<file path="config.mk">
export PLATFORM = ihp-sg13g2
export DESIGN_NAME = sample_packetizer
export DESIGN_NICKNAME = d
export VERILOG_FILES = /design/src/rtl/shazam_spi_pkg.sv /design/src/rtl/sample_packetizer_sync_fifo.sv /design/src/rtl/sample_packetizer.sv
export SDC_FILE = /design/constraint.sdc
export NUM_CORES = 1
export LEC_CHECK = 0
export BUFFER_PORTS_ARGS = -buffer_cell sg13g2_buf_2
export CORE_MARGIN = 20
export CORE_UTILIZATION = 25
export CTS_CLUSTER_DIAMETER = 100
export DETAILED_ROUTE_END_ITERATION = 7
export HOLD_SLACK_MARGIN = 0.05
export MAX_ROUTING_LAYER = Metal4
export PLACE_DENSITY = 0.49
export SLEW_MARGIN = 20
export SYNTH_ARGS = -nofsm -noshare
export SYNTH_HDL_FRONTEND = slang
export SYNTH_SLANG_ARGS = --single-unit
</file>
<file path="constraint.sdc">
create_clock -name clk -period 1.4 [get_ports clk]
set_input_delay 0 -clock clk [delete_from_list [all_inputs] [get_ports clk]]
set_output_delay 0 -clock clk [all_outputs]
set_load 0.05 [all_outputs]
</file>
<file path="src/rtl/shazam_spi_pkg.sv">
// Shared types and constants for the sample packetizer feeding the SPI master.
package shazam_spi_pkg;

    localparam int unsigned BYTE_W          = 8;
    localparam logic [7:0]  HEADER_BYTE_DEF = 8'hA5;

    typedef enum logic [2:0] {
        IDLE = 3'd0,
        HDR  = 3'd1,
        HI   = 3'd2,
        LO   = 3'd3,
        CSUM = 3'd4
    } pkt_state_t;

    // Upper byte of a 16-bit sample, sent first on the wire.
    function automatic logic [BYTE_W-1:0] sample_hi(input logic [15:0] s);
        return s[15:8];
    endfunction

    // Lower byte of a 16-bit sample, sent second on the wire.
    function automatic logic [BYTE_W-1:0] sample_lo(input logic [15:0] s);
        return s[7:0];
    endfunction

endpackage

</file>
<file path="src/rtl/sample_packetizer_sync_fifo.sv">
// Synchronous show-ahead FIFO. Exposes the head entry and the entry behind it,
// so a consumer can load the follower in the same cycle it pops the head.
module sync_fifo #(
    parameter int unsigned WIDTH = 16,
    parameter int unsigned DEPTH = 16,
    localparam int unsigned AW   = $clog2(DEPTH)
) (
    input  logic             clk,
    input  logic             rst,
    input  logic             push_i,
    input  logic             pop_i,
    input  logic [WIDTH-1:0] wdata_i,
    output logic [WIDTH-1:0] rdata_o,
    output logic [WIDTH-1:0] rdata_next_o,
    output logic [AW:0]      level_o,
    output logic             full_o,
    output logic             empty_o
);

    logic [WIDTH-1:0] mem_q [DEPTH];
    logic [AW-1:0]    wr_ptr_q, wr_ptr_d;
    logic [AW-1:0]    rd_ptr_q, rd_ptr_d;
    logic [AW:0]      level_q, level_d;
    logic             do_push;
    logic             do_pop;

    assign full_o       = (level_q == (AW+1)'(DEPTH));
    assign empty_o      = (level_q == '0);
    assign level_o      = level_q;
    assign rdata_o      = mem_q[rd_ptr_q];
    assign rdata_next_o = mem_q[rd_ptr_q + AW'(1)];

    // Qualify requests and compute next pointers and occupancy.
    always_comb begin
        do_pop   = pop_i && !empty_o;
        do_push  = push_i && (!full_o || do_pop);
        wr_ptr_d = wr_ptr_q;
        rd_ptr_d = rd_ptr_q;
        level_d  = level_q;
        if (do_push) begin
            wr_ptr_d = wr_ptr_q + AW'(1);
        end
        if (do_pop) begin
            rd_ptr_d = rd_ptr_q + AW'(1);
        end
        unique case ({do_push, do_pop})
            2'b10:   level_d = level_q + (AW+1)'(1);
            2'b01:   level_d = level_q - (AW+1)'(1);
            default: level_d = level_q;
        endcase
    end

    // Pointer and occupancy registers; reset discards the stored contents.
    always_ff @(posedge clk or negedge rst) begin
        if (!rst) begin
            wr_ptr_q <= '0;
            rd_ptr_q <= '0;
            level_q  <= '0;
        end else begin
            wr_ptr_q <= wr_ptr_d;
            rd_ptr_q <= rd_ptr_d;
            level_q  <= level_d;
        end
    end

    // Storage array; no reset needed since pointers define validity.
    always_ff @(posedge clk) begin
        if (do_push) begin
            mem_q[wr_ptr_q] <= wdata_i;
        end
    end

endmodule

</file>
<file path="src/rtl/sample_packetizer.sv">
// Buffers 16-bit audio samples and emits fixed-length byte packets
// (header, N samples MSB-byte-first, XOR checksum) to the SPI master.
module sample_packetizer
    import shazam_spi_pkg::*;
#(
    parameter int unsigned SAMPLE_W        = 16,
    parameter int unsigned FIFO_DEPTH      = 16,
    parameter int unsigned SAMPLES_PER_PKT = 4,
    parameter logic [7:0]  HEADER_BYTE     = HEADER_BYTE_DEF,
    localparam int unsigned LVL_W          = $clog2(FIFO_DEPTH) + 1
) (
    input  logic                clk,
    input  logic                rst,
    input  logic [SAMPLE_W-1:0] s_data,
    input  logic                s_valid,
    input  logic                ovf_clr,
    output logic [7:0]          tx_data,
    output logic                tx_valid,
    input  logic                tx_ready,
    output logic [LVL_W-1:0]    fifo_level,
    output logic                overflow,
    output logic                busy
);

    pkt_state_t          state_q, state_d;
    logic [7:0]          tx_data_q, tx_data_d;
    logic                tx_valid_q, tx_valid_d;
    logic [7:0]          csum_q, csum_d;
    logic [LVL_W-1:0]    cnt_q, cnt_d;
    logic                ovf_q, ovf_d;

    logic [SAMPLE_W-1:0] head;
    logic [SAMPLE_W-1:0] head_next;
    logic [LVL_W-1:0]    level;
    logic                fifo_full;
    logic                fifo_empty;
    logic                pop;
    logic                xfer;
    logic                drop;

    sync_fifo #(
        .WIDTH (SAMPLE_W),
        .DEPTH (FIFO_DEPTH)
    ) u_fifo (
        .clk          (clk),
        .rst          (rst),
        .push_i       (s_valid),
        .pop_i        (pop),
        .wdata_i      (s_data),
        .rdata_o      (head),
        .rdata_next_o (head_next),
        .level_o      (level),
        .full_o       (fifo_full),
        .empty_o      (fifo_empty)
    );

    assign xfer       = tx_valid_q && tx_ready;
    assign drop       = s_valid && fifo_full && !pop;
    assign tx_data    = tx_data_q;
    assign tx_valid   = tx_valid_q;
    assign fifo_level = level;
    assign overflow   = ovf_q;
    assign busy       = (state_q != IDLE);

    // Packet sequencer: every branch advances only on a byte transfer, so the
    // offered byte is held until the SPI master takes it.
    always_comb begin
        state_d    = state_q;
        tx_data_d  = tx_data_q;
        tx_valid_d = tx_valid_q;
        csum_d     = csum_q;
        cnt_d      = cnt_q;
        pop        = 1'b0;
        unique case (state_q)
            IDLE: begin
                tx_valid_d = 1'b0;
                if (level >= LVL_W'(SAMPLES_PER_PKT)) begin
                    state_d    = HDR;
                    tx_data_d  = HEADER_BYTE;
                    tx_valid_d = 1'b1;
                end
            end
            HDR: begin
                if (xfer) begin
                    state_d   = HI;
                    tx_data_d = sample_hi(head);
                    csum_d    = '0;
                    cnt_d     = '0;
                end
            end
            HI: begin
                if (xfer) begin
                    state_d   = LO;
                    tx_data_d = sample_lo(head);
                    csum_d    = csum_q ^ sample_hi(head);
                end
            end
            LO: begin
                if (xfer) begin
                    pop    = !fifo_empty;
                    csum_d = csum_q ^ sample_lo(head);
                    cnt_d  = cnt_q + LVL_W'(1);
                    if (cnt_q == LVL_W'(SAMPLES_PER_PKT - 1)) begin
                        state_d   = CSUM;
                        tx_data_d = csum_q ^ sample_lo(head);
                    end else begin
                        // The head is popped on this edge, so the next high
                        // byte must come from the entry behind it.
                        state_d   = HI;
                        tx_data_d = sample_hi(head_next);
                    end
                end
            end
            CSUM: begin
                if (xfer) begin
                    state_d    = IDLE;
                    tx_valid_d = 1'b0;
                end
            end
            default: begin
                state_d    = IDLE;
                tx_valid_d = 1'b0;
            end
        endcase
    end

    // Sticky overflow: a drop in the same cycle as a clear wins.
    always_comb begin
        ovf_d = ovf_q;
        if (drop) begin
            ovf_d = 1'b1;
        end else if (ovf_clr) begin
            ovf_d = 1'b0;
        end
    end

    // Sequencer, output byte, checksum and overflow registers.
    always_ff @(posedge clk or negedge rst) begin
        if (!rst) begin
            state_q    <= IDLE;
            tx_data_q  <= '0;
            tx_valid_q <= 1'b0;
            csum_q     <= '0;
            cnt_q      <= '0;
            ovf_q      <= 1'b0;
        end else begin
            state_q    <= state_d;
            tx_data_q  <= tx_data_d;
            tx_valid_q <= tx_valid_d;
            csum_q     <= csum_d;
            cnt_q      <= cnt_d;
            ovf_q      <= ovf_d;
        end
    end

endmodule

</file>
; Word level (Yosys, flattened, before mapping)
; Memory sizes are Yosys's and may differ from the RTL's.
; Index checks and enable logic that the tools add are counted.
; Widths: inputs -> output; s select.
[totals]
mem_bits_rw = 256
n_memories = 1
output_inout_bits = 16
input_bits = 21
word_cells = 85
ff_bits = 39
[op_classes]
n_bitwise = 3
magnitude_cmp = 1
add_sub_neg = 5
reduce_logical = 23
n_eq_ne = 13
mux = 30
[memory_table]
columns = name, depth, width, rd, rd_clocked_by_memory_dff, wr, line_no
row1 = u_fifo.mem_q, 16, 16, 2, 0, 1, sample_packetizer_sync_fifo.sv:20  ; logic [WIDTH-1:0] mem_q [DEPTH];
[ops]
columns = operator, n
row1 = $mux 8, 8
row2 = $pmux 8 s4, 1
row3 = $pmux 8 s3, 1
row4 = $pmux 5 s2, 2
row5 = $mux 3, 6
row6 = $xor 8x8->8, 2
row7 = $pmux 3 s5, 1
row8 = $add 5x1->5 const B, 2
row9 = $mux 5, 2
row10 = $ne 2x2->1 const B, 5
row11 = $reduce_and 5->1, 2
row12 = $add 4x1->4 const B, 2
row13 = $mux 1, 8
row14 = $eq 3x2->1 const B, 2
row15 = $reduce_bool 2->1, 3
row16 = $reduce_bool 3->1, 2
row17 = $eq 5x2->1 const B, 1
row18 = $eq 5x5->1 const B, 1
row19 = $ge 5x3->1 const B, 1
row20 = $logic_and 1x1->1, 5
row21 = $logic_not 5->1, 1
row22 = $sub 5x1->5 const B, 1
row23 = $reduce_and 4->1, 1
row24 = $reduce_bool 4->1, 1
row25 = 12 further kinds, 14

; Depth between registers and ports, before layout
; Gate-level depths: netlist of the first run.
[logic_depth]
ltp_word = 9
mapped_depth = 11
depth_no_buf = 6

; Cells and area by module
; Synthesis of the first run repeated with hierarchy kept, for this count alone.
[hier_totals]
hier_cells = 1216
hier_area_um2 = 29953.4
[modules_own_cells]
columns = mod, area_per_inst_um2, seq_area_each_um2, instances, cells_per_inst
row1 = sync_fifo, 26506.3, 13178.0, 1, 975
row2 = sample_packetizer, 3447.1, 1273.7, 1, 241

; Worst setup path before layout of the first run
; No wires, ideal clock.
[synth_timing]
path_kind = register -> register
from = register tx_valid_q, in the netlist tx_valid
to = memory u_fifo.mem_q[14][10]
stages_incl_launch_ff = 10
path_slack_ps = -255
setup_time_ps = 122
path_buffers = 3
required_ps = 1278
arrival_time_ps = 1533
synth_period_minus_slack_ps = 1655
path_cell_list = dfrbpq_1 -> nand2_1 -> or2_1 -> buf_8 -> a21oi_2 -> nand3_1 -> nor2_2 -> buf_8 -> buf_16 -> mux2_1
[synth_via]
elab_chain_len = 8
[synth_rtl]
columns = element, line_no
row1 = "start, declared", sample_packetizer.sv:27  ; logic tx_valid_q, tx_valid_d;
row2 = "start signal, assigned", sample_packetizer.sv:149  ; tx_valid_q <= tx_valid_d;
row3 = $logic_and 1x1->1, sample_packetizer.sv:57  ; assign xfer = tx_valid_q && tx_ready;
row4 = $mux 1, sample_packetizer.sv:99  ; if (xfer) begin
row5 = $mux 1, sample_packetizer.sv:74  ; unique case (state_q)
row6 = $logic_and 1x1->1, sample_packetizer_sync_fifo.sv:35  ; do_pop = pop_i && !empty_o;
row7 = $logic_or 1x1->1, sample_packetizer_sync_fifo.sv:36  ; do_push = push_i && (!full_o || do_pop);
row8 = $logic_and 1x1->1, sample_packetizer_sync_fifo.sv:36
row9 = $mux 1, sample_packetizer_sync_fifo.sv:68  ; if (do_push) begin
row10 = $mux 1 (implied by the code), sample_packetizer_sync_fifo.sv:69  ; mem_q[wr_ptr_q] <= wdata_i;
row11 = "end, declared", sample_packetizer_sync_fifo.sv:20
; No other way between the ends.

; Final worst setup path of the first run
[layout_timing]
from = register u_fifo.rd_ptr_q[1]
to = register csum_q[5]
[layout_via]
elab_chain_len = 4
word_cells_on_any_way = 6
classes_between = mux: 3 / bitwise: 2 / memory: 1
[layout_rtl]
columns = element, line_no
row1 = "start, declared", sample_packetizer_sync_fifo.sv:22  ; logic [AW-1:0] rd_ptr_q, rd_ptr_d;
row2 = "start signal, assigned", sample_packetizer_sync_fifo.sv:61  ; rd_ptr_q <= rd_ptr_d;
row3 = $mem_v2 16x16 *, n/a
row4 = $xor 8x8->8 (on tied branches), "sample_packetizer.sv:101, sample_packetizer.sv:95"
row5 = $mux 8 (on tied branches), "sample_packetizer.sv:99, sample_packetizer.sv:92"
row6 = $pmux 8 s3 *, sample_packetizer.sv:74
row7 = "end signal, assigned", sample_packetizer.sv:150  ; csum_q <= csum_d;
row8 = "end, declared", sample_packetizer.sv:28  ; logic [7:0] csum_q, csum_d;
; Mark *: on every way between the ends. The rest lies on a longest branch, timed or not. The select of a mux whose other input is x is not followed.
; A chain may end at the register's enable or synchronous reset.

==> reports/results.txt, run 1 <==
endpoint class of the critical path: register
Clk pwr share: 0.179
sequential fraction of the synthesis area: 0.512
Syn Area/Cell: 24.3 µm²
pin count of the biggest net entering global routing: 9
WP buf/inv: 3
switching share of power: 0.258
Post-DP HPWL: 48400 µm
Finished Layout Cells: 1706
max_slew headroom: 0.853
setup TNS: -294 ps
Max FO, Critical Path: 8
FF+latch count, synth: 295
placed inst area: 32400 µm²
nets: 1725
unrepaired setup endpoints after global routing: yes
Startpoint Class: register
Metal4 global-route usage: 0
Placeable Area: 112000 µm²
Yosys cell types: 37
# IOs: 37
post-route DRC violation count: 0
DRT antenna net count: 0
largest stage delay on the critical path: 230 ps
cell family with most CP delay: multiplexers
failing checks: negative setup slack
GR Util All Layers: 0.0811
Worst-Skew Late Latency: 280 ps
Internal Power: 32.1 mW
Period Utilization, post-route: 1.05
n_taps: 0
WL Metal2: 33100 µm
vias per cell: 6.10
max-capacitance violation count: 0
DR WL Metal3: 30800 µm
overall power: 43.2 mW
die width: 376 µm
clock slew at reported path FFs: 30 ps
Setup Crit Path Kind: register to register
DR iter-0 viols: 400
WL/cell: 37.8 µm
CTS Buf Count: 46
share of cells above drive strength 1: 0.167
Comb pwr share: 0.386
final instance area: 36500 µm²
Fin. Hold Viols: 0
Metal2 Use GR: 0.136
Metal4 Wirelength: 599 µm
YS warnings: 1
global route overflow: 0
Metal3 Use GR: 0.102
initial antenna violation count: 0
Hold WS: 108 ps
vias in the first global route: 11500
row cnt: 88
post-synth top area cell: dfrbpq_1
H-tree depth: 3
Gate Count Post-Synth: 1162
maximum buffer depth of the clock tree: 3
Clock Tree Root: buf_16
maximum vdd drop: 22.3 mV
CP Cell Sequence: buf_8 > buf_16 > buf_16 > mux4_1 > mux2_2 > mux4_1 > o21ai_1 > a21o_1
HP Class: input pin to register
FMAX: 683 MHz
Die Ht: 376 µm
arrival time worst endpoint: 1620 ps
dpl ws: -178 ps
Req. time, crit path: 1560 ps
Starting Density: 0.253
sw power: 11.1 mW
Seq pwr share: 0.435
slowest CP cell: mux4_1
layer with the highest usage: Metal2
# diodes: 0
Worst Skew: 8.37 ps
Area contributors post-synth: dfrbpq_1, mux2_1, mux4_1, buf_8, buf_1
final setup violation count: 12
pwr dens: 1180 nW/µm²
final worst path period need: 1460 ps
Routed Wire Length: 64400 µm
setup ws final: -64.3 ps
measured slew at the worst slew-check pin: 369 ps
final slew viol count: 0
area of the mapped netlist: 28200 µm²
pins over their fanout limit: 0
drt pass-1 iters: 4
LEAKAGE: 5000 nW
DR vias: 10400
clock sink total: 295
placed cells: 1597
top cell type's share of synthesized area: 0.512
Final Core Density: 0.327
first-pass GRT wire length: 93600 µm
status: finished with violations
DIE AREA: 141000 µm²
Port Buffers: 36
clock tree from TritonCTS: done
routability cong.: 0.572
area grow syn2layout: 29.3%
[metal layers]
layer | share of wire | vias to the layer above
Metal1 | - | 5403
Metal2 | 0.51 | 4895
Metal3 | 0.48 | 103
Metal4 | 0.0093 | 0
Metal5 | 0 | -
[synth_stat cells]
master    count
buf_4        17
nor2_1       37
buf_16        4
xnor2_1       9
a21o_1       18
or4_1         2
nand3b_1      4
buf_1        55
mux2_1      305
and2_1       21
buf_8        21
nand2b_1     20
o21ai_1      35
buf_2        25
and3_1        3
nand4_1       4
nor4_1        7
inv_1        27
nor2_2        3
nor3_2        1
or2_1         7
a22oi_1      32
a221oi_1     10
a21oi_2       1
tiehi         1
dfrbpq_1    295
inv_2         1
and4_1        2
nor2b_2       1
mux4_1       87
a21oi_1      22
nor3_1       17
xor2_1        9
or3_1         4
nand2_1      31
nand3_1      11
nor2b_1      13
[flip-flops by register name (all words and copies together) (netlist names)]
signal,cells
tx_valid,1
tx_data,8
state_q,3
overflow,1
csum_q,8
u_fifo.level_o,5
u_fifo.mem_q,256
u_fifo.wr_ptr_q,4
cnt_q,5
u_fifo.rd_ptr_q,4
[worst reg2reg max path, stage delays in order (launching register included)]
cell	delay, ps
dfrbpq_2	220
buf_8	120
buf_16	90
buf_16	80
mux4_1	230
mux2_2	170
mux4_1	220
o21ai_1	100
a21o_1	120
[cells in the final DEF, fill, tap and decap left out, types with 14 or more instances in the layout]
master,Yosys,layout
tiehi,1,256
mux2_1,305,299
a21oi_1,22,20
buf_8,21,68
inv_1,27,26
nor3_1,17,14
and2_1,21,16
dfrbpq_1,295,290
buf_1,55,157
o21ai_1,35,35
nand2_1,31,22
buf_2,25,65
nand2b_1,20,20
buf_16,4,87
dlygate4sd3_1,0,19
mux4_1,87,87
a22oi_1,32,32
buf_4,17,14
nor2_1,37,33
a21o_1,18,18
[path summary, 6_finish.rpt]
check / slack [ps] / cells after the start / startpoint / endpoint
setup / recovery: -60 / 8 / u_fifo.rd_ptr_q[1] / csum_q[5]
max in group asynchronous: 660 / 3 / rst / u_fifo.rd_ptr_q[0]
hold / removal: 110 / 3 / s_data[4] / u_fifo.mem_q[3][4]
min in group asynchronous: 380 / 2 / rst / csum_q[4]
setup reg to reg: -60 / 8 / u_fifo.rd_ptr_q[1] / csum_q[5]
hold reg to reg: 310 / 2 / tx_data[5] / tx_data[5]
[kinds of logic after synthesis]
family | after synthesis | synth area share
flops | 295 | 0.512
simple gates | 188 | 0.0596
compound gates | 118 | 0.0444
buf+inv | 150 | 0.0604
other cells | 1 | 0.000257
xor+xnor | 18 | 0.00926
mux | 392 | 0.314
[power groups by stage]
stage / sequential (mW) / clock (mW) / combinational (mW)
2_1_floorplan: 18.4 / 0 / 10.5
3_3_place_gp: 18.9 / 0 / 15.2
3_5_place_dp: 18.9 / 0 / 15.3
4_1_cts: 18.8 / 7.81 / 16.2
5_1_grt: 19.2 / 8.13 / 17.9
6_report: 18.8 / 7.72 / 16.7
[repair_timing]
item / 4_1_cts / 5_1_grt
setup buffers: 20 / 23
pin swaps: 24 / 30
hold endpoints to repair: 75 / 0
setup endpoints to repair: 194 / 269
resized for setup: 78 / 69
hold buffers: 19 / 0
[layout make-up]
class | instances | area (µm²)
Timing Repair Buffer | 361 | 5570
Multi-Input combinational cell | 716 | 12200
Tie cell | 256 | 1860
Inverter | 28 | 158
Clock buffer | 49 | 2220
Sequential cell | 295 | 14500
Clock inverter | 1 | 5.44
Fill cell | 7014 | 75100
Power figures use the tool's default switching activity.
==> run 2, diff against run 1 <==
--- a/config.mk
+++ b/config.mk
@@ -6,13 +6,15 @@
 export NUM_CORES = 1
 export LEC_CHECK = 0
 export BUFFER_PORTS_ARGS = -buffer_cell sg13g2_buf_2
+export CELL_PAD_IN_SITES_DETAIL_PLACEMENT = 1
+export CELL_PAD_IN_SITES_GLOBAL_PLACEMENT = 1
 export CORE_MARGIN = 20
 export CORE_UTILIZATION = 25
 export CTS_CLUSTER_DIAMETER = 100
 export DETAILED_ROUTE_END_ITERATION = 7
 export HOLD_SLACK_MARGIN = 0.05
 export MAX_ROUTING_LAYER = Metal4
-export PLACE_DENSITY = 0.49
+export PLACE_DENSITY = 0.53
 export SLEW_MARGIN = 20
 export SYNTH_ARGS = -nofsm -noshare
 export SYNTH_HDL_FRONTEND = slang
==> run 2 against run 1 <==
The flow still finishes with violations (negative setup slack); die area did not move; clock power rose by 0.9%; highest routed layer unchanged; register-to-register slack got worse by 30 ps; global-route usage rose by 0.12 points; maximum frequency fell by 2.2%; sequential power barely moved.
==> reports/results.txt, run 2 (synthesis gave the netlist of run 1 again) <==
status: finished with violations
failing checks: negative setup slack
dpl ws: -211 ps (-32.9 ps)
LEAKAGE: 4870 nW (-2.6%)
final setup violation count: 186 (+174)
reg-to-reg endpoint: csum_q[4]
Top reg by flops: u_fifo.mem_q
Req. time, crit path: 1560 ps (about the same)
CTS Buf Count: 47 (+2.2%)
RR Startpoint: u_fifo.rd_ptr_q[1]
Clock Tree Root: buf_16
vias per cell: 6.10 (about the same)
Crit. Startpoint: u_fifo.rd_ptr_q[1]
WHS Endpoint: u_fifo.mem_q[4][4]
nets: 1738 (+0.75%)
DR vias: 10500 (+0.85%)
Worst-Skew Late Latency: 280 ps (about the same)
placed cells: 1593 (-0.25%)
R2R cell count: 11 (+3)
Starting Density: 0.253 (unchanged)
routability cong.: 0.567 (-0.86%)
final slew viol count: 0 (unchanged)
sequential standard cell area: 14500 µm² (about the same)
layout filler cell count: 7410 (+5.6%)
max_slew headroom: 0.884 (+0.0306)
Metal4 Wirelength: 714 µm (+19%)
Worst Skew: 7.60 ps (-0.775 ps)
Die Ht: 376 µm (unchanged)
n_taps: 0 (unchanged)
DRT antenna net count: 0 (unchanged)
Final Core Density: 0.328 (+0.00115)
# diodes: 0 (unchanged)
clock sink total: 295 (unchanged)
pin count of the biggest net entering global routing: 9 (unchanged)
Period Utilization, post-route: 1.07 (+0.0237)
hold path depth: 3 (unchanged)
initial antenna violation count: 0 (unchanged)
clock slew at reported path FFs: 30 ps (about the same)
HP Class: input pin to register
most common cell after layout, fill and taps aside: mux2_1
area of the multi-input gates: 12200 µm² (-0.22%)
Fin. Hold Viols: 0 (unchanged)
FMAX: 668 MHz (-2.2%)
vias in the first global route: 11800 (+2.4%)
pwr dens: 1180 nW/µm² (about the same)
r2r setup slk: -100 ps (-30 ps)
WL Metal2: 36100 µm (+9.2%)
final worst path period need: 1500 ps (+33.2 ps)
GR Util All Layers: 0.0823 (+0.00117)
setup ws final: -97.5 ps (-33.2 ps)
Post-DP HPWL: 49800 µm (+2.9%)
DIE AREA: 141000 µm² (unchanged)
Finished Layout Cells: 1720 (+0.82%)
post-route DRC violation count: 0 (unchanged)
pins over their fanout limit: 0 (unchanged)
clock tree from TritonCTS: done
global route overflow: 0 (unchanged)
maximum vdd drop: 10.6 mV (-52%)
Setup Crit Path Kind: register to register
# IOs: 37 (unchanged)
Routed Wire Length: 65500 µm (+1.7%)
DR WL Metal3: 28700 µm (-6.6%)
overall power: 43.3 mW (+0.31%)
commonest cells after routing, fill and taps aside: mux2_1, dfrbpq_1, tiehi
maximum buffer depth of the clock tree: 3 (unchanged)
measured slew at the worst slew-check pin: 292 ps (-76.7 ps)
Placeable Area: 112000 µm² (unchanged)
arrival time worst endpoint: 1660 ps (+40 ps)
Hold Crit Start: s_data[4]
unrepaired setup endpoints after global routing: yes
share of cells above drive strength 1: 0.172 (+0.00504)
max FFs per register: 256 (unchanged)
area grow syn2layout: 29.8%
Startpoint Class: register
drt pass-1 iters: 4 (unchanged)
row cnt: 88 (unchanged)
Top Layer Used: Metal4
first-pass GRT wire length: 95200 µm (+1.7%)
die width: 376 µm (unchanged)
WL/cell: 38.1 µm (+0.91%)
endpoint class of the critical path: register
Max FO, Critical Path: 6 (-2)
Port Buffers: 36 (unchanged)
max-capacitance violation count: 0 (unchanged)
DR iter-0 viols: 357 (-11%)
H-tree depth: 3 (unchanged)
run 2: cell count changes in the layout (fill, tap and decap cells not counted), sizes merged:
cell         change
buf             +14
dlygate4sd3      -2
inv              +2
run 2: where the power goes:
part	internal (mW)	switching (mW)
registers	17.0	1.81
logic	9.98	6.80
clock network	5.11	2.68
total	32.0	11.3
run 2: worst max-delay path: stages (launching register included):
cell      delay [ps]
dfrbpq_2         200
buf_16           100
buf_16            70
buf_16            70
buf_8             70
mux4_1           220
a22oi_1          110
nand2_1          100
buf_8            100
mux2_1           130
o21ai_1           90
a21o_1           120
run 2: final cells by class:
type / instances / share of cell area
tie cells: 256 / 0.0508
clock buffers: 49 / 0.0607
clock inverters: 3 / 0.000744
flip-flops and latches: 295 / 0.395
inverters: 28 / 0.00436
multi-input cells: 716 / 0.332
repair buffers: 373 / 0.156
run 2: routing by layer:
metal	vias to the layer above	global-route usage
Metal4	0	0
Metal5	-	-
Metal3	93	0.0957
Metal1	5445	-
Metal2	4951	0.148
run 2: repair_timing:
item | 4_1_cts | 5_1_grt
endpoints found under the hold margin | 65 | 0
setup buffers | 36 | 26
setup endpoints to repair | 196 | 275
resized for setup | 74 | 82
pin swaps | 33 | 26
hold buffers | 17 | 0
run 2: stage by stage:
step	hold slack (ps)	setup TNS (ps)	area, µm²
5_1_grt	77.7	-41050	36600
2_1_floorplan	81.1	-2440	30300
3_3_place_gp	147	-5400	32300
6_report	106	-6710	36600
3_5_place_dp	154	-5530	32300
4_1_cts	68.3	-4020	35800
run 2: worst max path at each step:
stage	endpoint	slack (ps)	cells past startpoint
after floorplan	u_fifo.mem_q[10][10]	-40	9
after global placement	csum_q[0]	-190	8
after detailed placement	csum_q[0]	-210	9
after CTS	tx_data[2]	-120	9
after global routing	u_fifo.mem_q[9][7]	-230	9
final	csum_q[4]	-100	11
==> run 3, diff against run 2 <==
--- a/config.mk
+++ b/config.mk
@@ -5,7 +5,7 @@
 export SDC_FILE = /design/constraint.sdc
 export NUM_CORES = 1
 export LEC_CHECK = 0
-export BUFFER_PORTS_ARGS = -buffer_cell sg13g2_buf_2
+export BUFFER_PORTS_ARGS = -buffer_cell sg13g2_buf_4
 export CELL_PAD_IN_SITES_DETAIL_PLACEMENT = 1
 export CELL_PAD_IN_SITES_GLOBAL_PLACEMENT = 1
 export CORE_MARGIN = 20
==> run 3 against run 2 <==
The run still ends with negative setup slack unresolved; via count grew 0.20%; critical path depth grew 1; maximum frequency is 1.8% lower; utilization grew 0.54 points; sequential share of layout area fell by 0.64 points; clock-buffer cell count stayed put; design area up 1.7%; global-route usage rose by 0.21 points; cell count rose by 1.2%; critical endpoint is now csum_q[0]; largest power group unchanged.
==> reports/results.txt, run 3 (synthesis gave the netlist of run 1 again) <==
DRT antenna net count: 0 (unchanged)
maximum buffer depth of the clock tree: 3 (unchanged)
WL/cell: 38.4 µm (+0.78%)
Period Utilization, post-route: 1.09 (+0.0193)
Crit. Startpoint: u_fifo.rd_ptr_q[1]
pwr dens: 1190 nW/µm² (+0.13%)
vias per cell: 6.04 (-0.95%)
Clock Tree Root: buf_16
setup TNS: -988 ps (+5720 ps)
unrepaired setup endpoints after global routing: yes
FMAX: 656 MHz (-1.8%)
placed cells: 1606 (+0.82%)
Startpoint Class: register
dpl ws: -224 ps (-13.3 ps)
Worst Skew: 12.5 ps (+4.92 ps)
Most common cell on crit path: buf_16
routability cong.: 0.575 (+1.5%)
DIE AREA: 141000 µm² (unchanged)
nets: 1759 (+1.2%)
HP Class: input pin to register
final worst path period need: 1520 ps (+27.0 ps)
final slew viol count: 0 (unchanged)
post-route DRC violation count: 0 (unchanged)
Worst-Skew Late Latency: 280 ps (about the same)
clock sink total: 295 (unchanged)
area grow syn2layout: 31.9%
Placeable Area: 112000 µm² (unchanged)
largest stage delay on the critical path: 220 ps (about the same)
Top reg by flops: u_fifo.mem_q
final instance area: 37200 µm² (+1.7%)
measured slew at the worst slew-check pin: 386 ps (+94.6 ps)
WHS Endpoint: u_fifo.mem_q[4][0]
pin count of the biggest net entering global routing: 9 (unchanged)
Die Ht: 376 µm (unchanged)
die width: 376 µm (unchanged)
GR Util All Layers: 0.0844 (+0.00206)
Routed Wire Length: 66800 µm (+2.0%)
Metal4 global-route usage: 0.000415 (+0.000415)
Starting Density: 0.253 (unchanged)
Metal3 Use GR: 0.102 (+0.00679)
final setup violation count: 30 (-84%)
Max FO, Critical Path: 6 (unchanged)
most common cell after layout, fill and taps aside: mux2_1
endpoint class of the critical path: register
pins over their fanout limit: 0 (unchanged)
initial antenna violation count: 0 (unchanged)
row cnt: 88 (unchanged)
placed inst area: 32800 µm² (+1.6%)
status: finished with violations
Fin. Hold Viols: 0 (unchanged)
# diodes: 0 (unchanged)
n_taps: 0 (unchanged)
DR vias: 10500 (+0.20%)
Hold WS: 101 ps (-4.69 ps)
RR Startpoint: u_fifo.rd_ptr_q[1]
slowest CP cell: dfrbpq_2
overall power: 44.1 mW (+1.8%)
global route overflow: 0 (unchanged)
Post-DP HPWL: 51100 µm (+2.6%)
Port Buffers: 36 (unchanged)
CTS Buf Count: 46 (-2.1%)
setup ws final: -125 ps (-27.0 ps)
Final Core Density: 0.333 (+0.00543)
arrival time worst endpoint: 1680 ps (+20 ps)
Hold Crit Start: s_data[0]
DR iter-0 viols: 404 (+13%)
commonest cells after routing, fill and taps aside: mux2_1, dfrbpq_1, tiehi
vias in the first global route: 11800 (+0.40%)
r2r setup slk: -120 ps (-30 ps)
Req. time, crit path: 1550 ps (about the same)
drt pass-1 iters: 4 (unchanged)
Metal2 Use GR: 0.146 (-0.00225)
Finished Layout Cells: 1740 (+1.2%)
max-capacitance violation count: 0 (unchanged)
share of cells above drive strength 1: 0.177 (+0.00492)
clock slew at reported path FFs: 30 ps (about the same)
# IOs: 37 (unchanged)
LEAKAGE: 4850 nW (-0.44%)
hold path depth: 3 (unchanged)
max_slew headroom: 0.846 (-0.0377)
H-tree depth: 3 (unchanged)
max FFs per register: 256 (unchanged)
R2R cell count: 12 (+1)
layer with the highest usage: Metal2
CP Cell Sequence: buf_8 > buf_16 > buf_16 > buf_16 > mux2_2 > buf_1 > o21ai_1 > a221oi_1 > buf_2 > buf_2 > o21ai_1 > nand3_1
Setup Crit Path Kind: register to register
failing checks: negative setup slack
first-pass GRT wire length: 97200 µm (+2.1%)
clock tree from TritonCTS: done
maximum vdd drop: 22.6 mV (+110%)
reg-to-reg endpoint: csum_q[0]
run 3: changes by cell type in the layout (fill, tap and decap cells not counted), sizes merged:
cell	delta
buf	+19
dlygate4sd3	+3
inv	-2
run 3: cell type report:
cell class              count  area [µm²]
repair buffers            395        6280
tie cells                 256        1860
inverters                  28         163
flip-flops and latches    295       14500
clock buffers              49        2220
multi-input cells         716       12200
clock inverters             1        5.44
fillers                  7370       74400
run 3: how the worst max path moves through the flow:
stage | cells past startpoint | end
3_3_place_gp | 9 | csum_q[4]
4_1_cts | 9 | csum_q[1]
3_5_place_dp | 10 | csum_q[0]
5_1_grt | 7 | u_fifo.mem_q[8][7]
6_report | 12 | csum_q[0]
2_1_floorplan | 9 | u_fifo.mem_q[10][10]
run 3: critical path: cells and delay by family, from the launching register on:
kind	cells	cell delay, ps
and+or+nand+nor	1	110
DFF	1	220
muxes	1	190
AOI/OAI and AO/OA	3	260
buffers and inverters	7	610
run 3: repair_timing:
item / 4_1_cts / 5_1_grt
gates resized for setup: 85 / 76
hold endpoints to repair: 101 / 0
hold buffers: 20 / 0
setup endpoints to repair: 202 / 274
pin swaps: 31 / 31
setup buffers: 32 / 37
run 3: report_power, final:
part	internal [mW]	total, mW	switching (mW)
sequential	17.0	18.9	1.95
combinational	10.5	17.5	6.96
clock	5.09	7.76	2.66
run 3: per-layer routing:
| metal | wire, µm | part of all wire |
|---|---|---|
| Metal2 | 35500 | 0.53 |
| Metal3 | 31000 | 0.46 |
| Metal4 | 318 | 0.0048 |
| Metal5 | 0 | 0 |
